<file path="src/rtl/mem_port_arbiter_if.sv">
// Request/response channel shared by the IFU, LSU and memory sides of mem_port_arbiter.
// The master drives the request and receives the in-order response; the slave does the opposite.
interface mem_port_arbiter_if #(
  parameter int ADDR_WIDTH = 32,
  parameter int DATA_WIDTH = 32
);
  localparam int DATA_BYTE = DATA_WIDTH / 8;

  logic                  req_valid;
  logic                  req_ready;
  logic [ADDR_WIDTH-1:0] addr;
  logic                  we;
  logic [DATA_WIDTH-1:0] wdata;
  logic [DATA_BYTE-1:0]  strobe;
  logic                  rsp_valid;
  logic [DATA_WIDTH-1:0] rdata;

  modport master (
    output req_valid, addr, we, wdata, strobe,
    input  req_ready, rsp_valid, rdata
  );

  modport slave (
    input  req_valid, addr, we, wdata, strobe,
    output req_ready, rsp_valid, rdata
  );
endinterface

</file>
<file path="src/rtl/mem_port_arbiter.sv">
// Shares one memory port between IFU (read-only) and LSU, LSU priority, in-order response routing.
// Define ARB_STARVE_GUARD_EN to force an IFU grant after STARVE_LIMIT stalled IFU cycles.
//
// state    | meaning
// IDLE     | arbitrate each cycle; accepted requests never leave IDLE
// HOLD_IFU | IFU request presented but not yet accepted, mux frozen on IFU
// HOLD_LSU | LSU request presented but not yet accepted, mux frozen on LSU
module mem_port_arbiter #(
  parameter int ADDR_WIDTH      = 32,
  parameter int DATA_WIDTH      = 32,
  parameter int MAX_OUTSTANDING = 4,
  parameter int STARVE_LIMIT    = 8
) (
  input logic                  clk,
  input logic                  rst_n,
  mem_port_arbiter_if.slave    ifu_if,
  mem_port_arbiter_if.slave    lsu_if,
  mem_port_arbiter_if.master   mem_if
);
  localparam int PW = $clog2(MAX_OUTSTANDING) + 1;
  localparam int IW = $clog2(MAX_OUTSTANDING);

  typedef enum logic [1:0] {
    IDLE     = 2'd0,
    HOLD_IFU = 2'd1,
    HOLD_LSU = 2'd2
  } state_t;

  state_t                     state_q, state_d;
  logic [PW-1:0]              wr_ptr_q, wr_ptr_d;
  logic [PW-1:0]              rd_ptr_q, rd_ptr_d;
  logic [MAX_OUTSTANDING-1:0] owner_q, owner_d;

  logic [PW-1:0] count;
  logic          fifo_empty;
  logic          fifo_full;
  logic          pop;
  logic          head_lsu;
  logic          force_ifu;
  logic          sel_lsu;
  logic          req_valid;
  logic          mem_valid;
  logic          accept;
  logic          ifu_acc;
  logic          unused_ifu_wr;

  assign count      = wr_ptr_q - rd_ptr_q;
  assign fifo_empty = (count == '0);
  assign pop        = mem_if.rsp_valid & ~fifo_empty;
  // A same-cycle pop frees a slot, so a full FIFO can still take a push.
  assign fifo_full  = (count == PW'(MAX_OUTSTANDING)) & ~pop;
  assign head_lsu   = owner_q[rd_ptr_q[IW-1:0]];

  always_comb begin
    sel_lsu   = 1'b0;
    req_valid = 1'b0;
    unique case (state_q)
      HOLD_IFU: begin
        sel_lsu   = 1'b0;
        req_valid = 1'b1;
      end
      HOLD_LSU: begin
        sel_lsu   = 1'b1;
        req_valid = 1'b1;
      end
      default: begin
        sel_lsu   = lsu_if.req_valid & ~(force_ifu & ifu_if.req_valid);
        req_valid = (ifu_if.req_valid | lsu_if.req_valid) & ~fifo_full;
      end
    endcase
  end

  // Outputs are combinational, so gate with rst_n to keep them quiet during reset.
  assign mem_valid = req_valid & rst_n;
  assign accept    = mem_valid & mem_if.req_ready;
  assign ifu_acc   = accept & ~sel_lsu;

  assign mem_if.req_valid = mem_valid;
  assign mem_if.addr      = !mem_valid ? '0 : (sel_lsu ? lsu_if.addr : ifu_if.addr);
  assign mem_if.we        = mem_valid & sel_lsu & lsu_if.we;
  assign mem_if.wdata     = (mem_valid & sel_lsu) ? lsu_if.wdata : '0;
  assign mem_if.strobe    = (mem_valid & sel_lsu) ? lsu_if.strobe : '0;

  assign ifu_if.req_ready = ifu_acc;
  assign lsu_if.req_ready = accept & sel_lsu;

  assign ifu_if.rsp_valid = pop & ~head_lsu;
  assign ifu_if.rdata     = (pop & ~head_lsu) ? mem_if.rdata : '0;
  assign lsu_if.rsp_valid = pop & head_lsu;
  assign lsu_if.rdata     = (pop & head_lsu) ? mem_if.rdata : '0;

  assign unused_ifu_wr = ^{ifu_if.we, ifu_if.wdata, ifu_if.strobe};

  always_comb begin
    state_d  = state_q;
    wr_ptr_d = wr_ptr_q + PW'(accept);
    rd_ptr_d = rd_ptr_q + PW'(pop);
    owner_d  = owner_q;
    if (accept) owner_d[wr_ptr_q[IW-1:0]] = sel_lsu;
    if (state_q == IDLE) begin
      if (mem_valid && !mem_if.req_ready) state_d = sel_lsu ? HOLD_LSU : HOLD_IFU;
    end else if (mem_if.req_ready) begin
      state_d = IDLE;
    end
  end

  always_ff @(posedge clk or negedge rst_n) begin
    if (!rst_n) begin
      state_q  <= IDLE;
      wr_ptr_q <= '0;
      rd_ptr_q <= '0;
      owner_q  <= '0;
    end else begin
      state_q  <= state_d;
      wr_ptr_q <= wr_ptr_d;
      rd_ptr_q <= rd_ptr_d;
      owner_q  <= owner_d;
    end
  end

`ifdef ARB_STARVE_GUARD_EN
  localparam int SW = $clog2(STARVE_LIMIT + 1);

  logic [SW-1:0] starve_q, starve_d;

  assign force_ifu = (starve_q == SW'(STARVE_LIMIT));

  always_comb begin
    starve_d = starve_q;
    if (ifu_acc)                               starve_d = '0;
    else if (ifu_if.req_valid && !force_ifu)   starve_d = starve_q + SW'(1);
  end

  always_ff @(posedge clk or negedge rst_n) begin
    if (!rst_n) starve_q <= '0;
    else        starve_q <= starve_d;
  end
`else
  localparam int unused_starve_limit = STARVE_LIMIT;
  assign force_ifu = 1'b0;
`endif

  a_no_rsp_when_empty : assert property (
    @(posedge clk) disable iff (!rst_n) !(mem_if.rsp_valid && fifo_empty)
  ) else $error("mem_port_arbiter: memory response with no outstanding request");

endmodule

</file>
<file path="src/flat_wrapper.sv">
// flat-port wrapper written by rule: the top's interface ports become plain ports
module mem_port_arbiter_flat 
#(
  parameter int ADDR_WIDTH      = 32,
  parameter int DATA_WIDTH      = 32,
  parameter int MAX_OUTSTANDING = 4,
  parameter int STARVE_LIMIT    = 8
)
  (clk, rst_n, ifu_if_req_valid, ifu_if_addr, ifu_if_we, ifu_if_wdata, ifu_if_strobe, ifu_if_req_ready, ifu_if_rsp_valid, ifu_if_rdata, lsu_if_req_valid, lsu_if_addr, lsu_if_we, lsu_if_wdata, lsu_if_strobe, lsu_if_req_ready, lsu_if_rsp_valid, lsu_if_rdata, mem_if_req_valid, mem_if_addr, mem_if_we, mem_if_wdata, mem_if_strobe, mem_if_req_ready, mem_if_rsp_valid, mem_if_rdata);
  mem_port_arbiter_if #(.ADDR_WIDTH(ADDR_WIDTH), .DATA_WIDTH(DATA_WIDTH)) ifu_if_i ();
  mem_port_arbiter_if #(.ADDR_WIDTH(ADDR_WIDTH), .DATA_WIDTH(DATA_WIDTH)) lsu_if_i ();
  mem_port_arbiter_if #(.ADDR_WIDTH(ADDR_WIDTH), .DATA_WIDTH(DATA_WIDTH)) mem_if_i ();
  input logic clk;
  input logic rst_n;
  input wire logic [$bits(ifu_if_i.req_valid)-1:0] ifu_if_req_valid;
  input wire logic [$bits(ifu_if_i.addr)-1:0] ifu_if_addr;
  input wire logic [$bits(ifu_if_i.we)-1:0] ifu_if_we;
  input wire logic [$bits(ifu_if_i.wdata)-1:0] ifu_if_wdata;
  input wire logic [$bits(ifu_if_i.strobe)-1:0] ifu_if_strobe;
  output wire logic [$bits(ifu_if_i.req_ready)-1:0] ifu_if_req_ready;
  output wire logic [$bits(ifu_if_i.rsp_valid)-1:0] ifu_if_rsp_valid;
  output wire logic [$bits(ifu_if_i.rdata)-1:0] ifu_if_rdata;
  input wire logic [$bits(lsu_if_i.req_valid)-1:0] lsu_if_req_valid;
  input wire logic [$bits(lsu_if_i.addr)-1:0] lsu_if_addr;
  input wire logic [$bits(lsu_if_i.we)-1:0] lsu_if_we;
  input wire logic [$bits(lsu_if_i.wdata)-1:0] lsu_if_wdata;
  input wire logic [$bits(lsu_if_i.strobe)-1:0] lsu_if_strobe;
  output wire logic [$bits(lsu_if_i.req_ready)-1:0] lsu_if_req_ready;
  output wire logic [$bits(lsu_if_i.rsp_valid)-1:0] lsu_if_rsp_valid;
  output wire logic [$bits(lsu_if_i.rdata)-1:0] lsu_if_rdata;
  output wire logic [$bits(mem_if_i.req_valid)-1:0] mem_if_req_valid;
  output wire logic [$bits(mem_if_i.addr)-1:0] mem_if_addr;
  output wire logic [$bits(mem_if_i.we)-1:0] mem_if_we;
  output wire logic [$bits(mem_if_i.wdata)-1:0] mem_if_wdata;
  output wire logic [$bits(mem_if_i.strobe)-1:0] mem_if_strobe;
  input wire logic [$bits(mem_if_i.req_ready)-1:0] mem_if_req_ready;
  input wire logic [$bits(mem_if_i.rsp_valid)-1:0] mem_if_rsp_valid;
  input wire logic [$bits(mem_if_i.rdata)-1:0] mem_if_rdata;
  assign ifu_if_i.req_valid = ifu_if_req_valid;
  assign ifu_if_i.addr = ifu_if_addr;
  assign ifu_if_i.we = ifu_if_we;
  assign ifu_if_i.wdata = ifu_if_wdata;
  assign ifu_if_i.strobe = ifu_if_strobe;
  assign ifu_if_req_ready = ifu_if_i.req_ready;
  assign ifu_if_rsp_valid = ifu_if_i.rsp_valid;
  assign ifu_if_rdata = ifu_if_i.rdata;
  assign lsu_if_i.req_valid = lsu_if_req_valid;
  assign lsu_if_i.addr = lsu_if_addr;
  assign lsu_if_i.we = lsu_if_we;
  assign lsu_if_i.wdata = lsu_if_wdata;
  assign lsu_if_i.strobe = lsu_if_strobe;
  assign lsu_if_req_ready = lsu_if_i.req_ready;
  assign lsu_if_rsp_valid = lsu_if_i.rsp_valid;
  assign lsu_if_rdata = lsu_if_i.rdata;
  assign mem_if_req_valid = mem_if_i.req_valid;
  assign mem_if_addr = mem_if_i.addr;
  assign mem_if_we = mem_if_i.we;
  assign mem_if_wdata = mem_if_i.wdata;
  assign mem_if_strobe = mem_if_i.strobe;
  assign mem_if_i.req_ready = mem_if_req_ready;
  assign mem_if_i.rsp_valid = mem_if_rsp_valid;
  assign mem_if_i.rdata = mem_if_rdata;
  mem_port_arbiter #(.ADDR_WIDTH(ADDR_WIDTH), .DATA_WIDTH(DATA_WIDTH), .MAX_OUTSTANDING(MAX_OUTSTANDING), .STARVE_LIMIT(STARVE_LIMIT)) u_core (.clk(clk), .rst_n(rst_n), .ifu_if(ifu_if_i), .lsu_if(lsu_if_i), .mem_if(mem_if_i));
endmodule
</file>
<file path="config.mk">
export PLATFORM = ihp-sg13g2
export DESIGN_NAME = mem_port_arbiter_flat
export DESIGN_NICKNAME = d
export VERILOG_FILES = /design/src/rtl/mem_port_arbiter_if.sv /design/src/rtl/mem_port_arbiter.sv /design/src/flat_wrapper.sv
export SDC_FILE = /design/constraint.sdc
export NUM_CORES = 1
export LEC_CHECK = 0
export ABC_AREA = 1
export BUFFER_PORTS_ARGS = -buffer_cell sg13g2_buf_2
export CAP_MARGIN = 10
export CORE_MARGIN = 25
export CORE_UTILIZATION = 30
export DETAILED_ROUTE_END_ITERATION = 10
export PLACE_DENSITY = 0.77
export SYNTH_ARGS = -nofsm -noshare
export SYNTH_HDL_FRONTEND = slang
export SYNTH_SLANG_ARGS = --single-unit
</file>
<file path="constraint.sdc">
create_clock -name clk -period 1.15 [get_ports clk]
set_clock_uncertainty 0.05 [all_clocks]
set_input_delay 0.115 -clock clk [delete_from_list [all_inputs] [get_ports clk]]
set_output_delay 0.115 -clock clk [all_outputs]
set_load 0.005 [all_outputs]
</file>
==> flow_summary.ini <==
[route]
first_pass_iters = 4
dr_wl_metal3_um = 11300
drtIter0Drc = 170
dr_wl_metal4_um = 509
dr_total_vias = 3292
avgRoutedWirePerCell_um = 29.4
ant_nets = 0
vias_per_cell = 4.89
wl_metal2_um = 7950
drc = 0
routed_wl_um = 19800

[clocking]
h-tree-depth = 1
cts.path.max_buffers = 2
cts.sinks = 12
clock_latency_ns = 0.17
clk_pin_slew_worst_paths_ns = 0.05
numCtsBuffers = 3
ctsRootBufferMaster = buf_4
cts_tree = done
postCtsHoldBufs = 0

[pwr]
powerDensity_mw_per_mm2 = 700
p_leak_uw = 0.340
peakVddDrop_mv = 7.57
finalPower_uw = 5180

[global_route]
grt_overflow_total = 0
grt_util_all_layers = 0.0928
grt_pass1_wl_um = 25700
antenna_found_initial = 0
grt_max_degree = 9
grt_pass1_vias = 3244

[sta]
fmaxAchievable_ghz = 0.668
drv_fanout = 0
final_critical_path_setup_slack_ns = -0.348
tightestPinTransition_ns = 0.223
post-route-min-period_ns = 1.50
fin_crit_sh = 1.30
final-max-slew-violation-count = 0
rsz0062_at_grt = yes
finalSetupViolations = 150
fin_tns_setup_ns = -44.08
maxSlewHeadroom = 0.911
hold_viol = 0

[floorplanning]
dieArea_sq_mm = 0.0253
design.core.area_sq_mm = 0.0115
tap_cells = 0
die_h_um = 159
start_util = 0.311
die_x_um = 159
io_pins = 314
rows = 28

[final_layout]
drive_gt1_frac = 0.707
diodes = 0
utilization = 0.644
finalNetCount = 850
layout_commonest_cell = buf_2
final_cells = 673
area_growth_pct = 107
final_cell_mix = 290 x buf_2, 82 x nand2_1, 60 x nor2_2, 43 x inv_1, 36 x nor2b_2

[worst_setup_path]
path_buf_inv = 6
crit_path_start_kind = flop
cp.required_ns = 0.99
critical_path.top_delay_family = buffers and inverters
worstPathArrival_ns = 1.33
criticalPathCategory = flop to primary output
cp_slowest_cell = dfrbpq_2
cpMostUsedCell = buf_2
end_kind = primary output
critPathMaxFanout = 8
slowest_delay_ns = 0.22
path_cells = inv_8, nand2_2, nand2_2, buf_2, or2_2, o21ai_1, buf_2, nor2_2, inv_4, buf_16, nor2_2, buf_2

[yosys]
yosysWarnings = 1
syn_inst = 346
yosys_register_bits = 12
syn-cell-area_sq_mm = 0.00357
synth_cell_types = 25
synth.avg_cell_area_sq_um = 10.3
postSynthNetCount = 522
synth_seq_area_share = 0.164

[placement]
finalWeightedCongestion = 0.662
dp_cells = 659
pre_cts_ws_ns = -0.173
portBuffers = 276
dp_hpwl_um = 16200

[run]
maxCapViolCount = 0

[outcome]
status = complete, but fails checks
violations = negative setup slack

[hold_path]
hold_class = primary input to flop
-- final timing paths --
check                                   startpoint            endpoint  slack (ns)  cells after the start
worst max-delay path            u_core.wr_ptr_q[0]     lsu_if_rdata[1]       -0.35                     12
worst min-delay path              lsu_if_req_valid   u_core.state_q[1]        0.08                      3
worst max register to register  u_core.wr_ptr_q[0]   u_core.owner_q[1]       -0.17                     16
worst min register to register   u_core.owner_q[0]   u_core.owner_q[0]        0.25                      2
max in group asynchronous                    rst_n  u_core.rd_ptr_q[0]        0.64                      2
min in group asynchronous                    rst_n  u_core.rd_ptr_q[1]        0.12                      1
-- cells in the mapped netlist (all sizes together) --
library cell	number	area share
nor2b	39	0.13
nand2b	1	0.0025
and2	1	0.0025
a21oi	34	0.088
o21ai	5	0.013
nor2	70	0.14
xnor2	6	0.024
nor3	1	0.0025
nand2	93	0.20
nand3	8	0.020
nand4	6	0.018
or2	1	0.0030
buf	20	0.11
dfrbpq	12	0.16
inv	49	0.083
-- logic make-up (layout without fill, tap and decap cells) --
| family | Yosys count | in the layout | synth area share |
|---|---|---|---|
| simple gates | 220 | 220 | 0.520 |
| buf+inv | 69 | 396 | 0.191 |
| compound gates | 39 | 39 | 0.101 |
| flops | 12 | 12 | 0.164 |
| xor+xnor | 6 | 6 | 0.0244 |
-- timing repair --
action	4_1_cts	5_1_grt
gates cloned	0	0
setup buffers	11	5
endpoints found under the setup margin	149	150
pin swaps	7	14
resized for setup	79	91
-- per-layer routing --
layer | GRT usage | share of wire | vias up
Metal1 | - | - | 1701
Metal2 | 0.170 | 0.40 | 1509
Metal3 | 0.197 | 0.57 | 82
Metal4 | 0 | 0.026 | 0
Metal5 | 0 | 0 | -
-- sequential cells by signal, summed over array words and instances (netlist names) --
| signal | cells |
|---|---|
| u_core.owner_q | 4 |
| u_core.state_q | 2 |
| u_core.wr_ptr_q | 3 |
| u_core.rd_ptr_q | 3 |
-- worst register-to-register path, stage by stage (launching register included) --
cell,delay (ns)
dfrbpq_2,0.22
inv_8,0.03
nand2_2,0.04
nand2_2,0.05
nand2_2,0.05
nand2_2,0.03
nand2_2,0.06
nand2_2,0.04
nand2_2,0.05
buf_1,0.07
buf_2,0.07
nand2_2,0.03
nand3_1,0.08
buf_2,0.11
nor2b_2,0.10
nand3_1,0.10
nand2_1,0.05
-- area by class of cell --
cell class	instances	area, sq um
fill	571	4090
timing repair buffer	343	3710
multi-input combinational	265	2730
sequential	12	599
inverter	49	307
clock buffer	4	50.8
-- report_power, final --
| group | internal [uW] | switching, uW |
|---|---|---|
| combinational | 2130 | 1910 |
| sequential | 837 | 97.3 |
| clock | 106 | 95.0 |
| total | 3080 | 2100 |
-- per-stage QoR --
step	hold WS [ns]	cell area (sq um)
after floorplan	0.139	3580
after global placement	0.226	6230
after detailed placement	0.231	6230
after CTS	0.0710	6820
after global routing	0.0867	7390
final	0.0765	7390
Power figures use the tool's default switching activity.
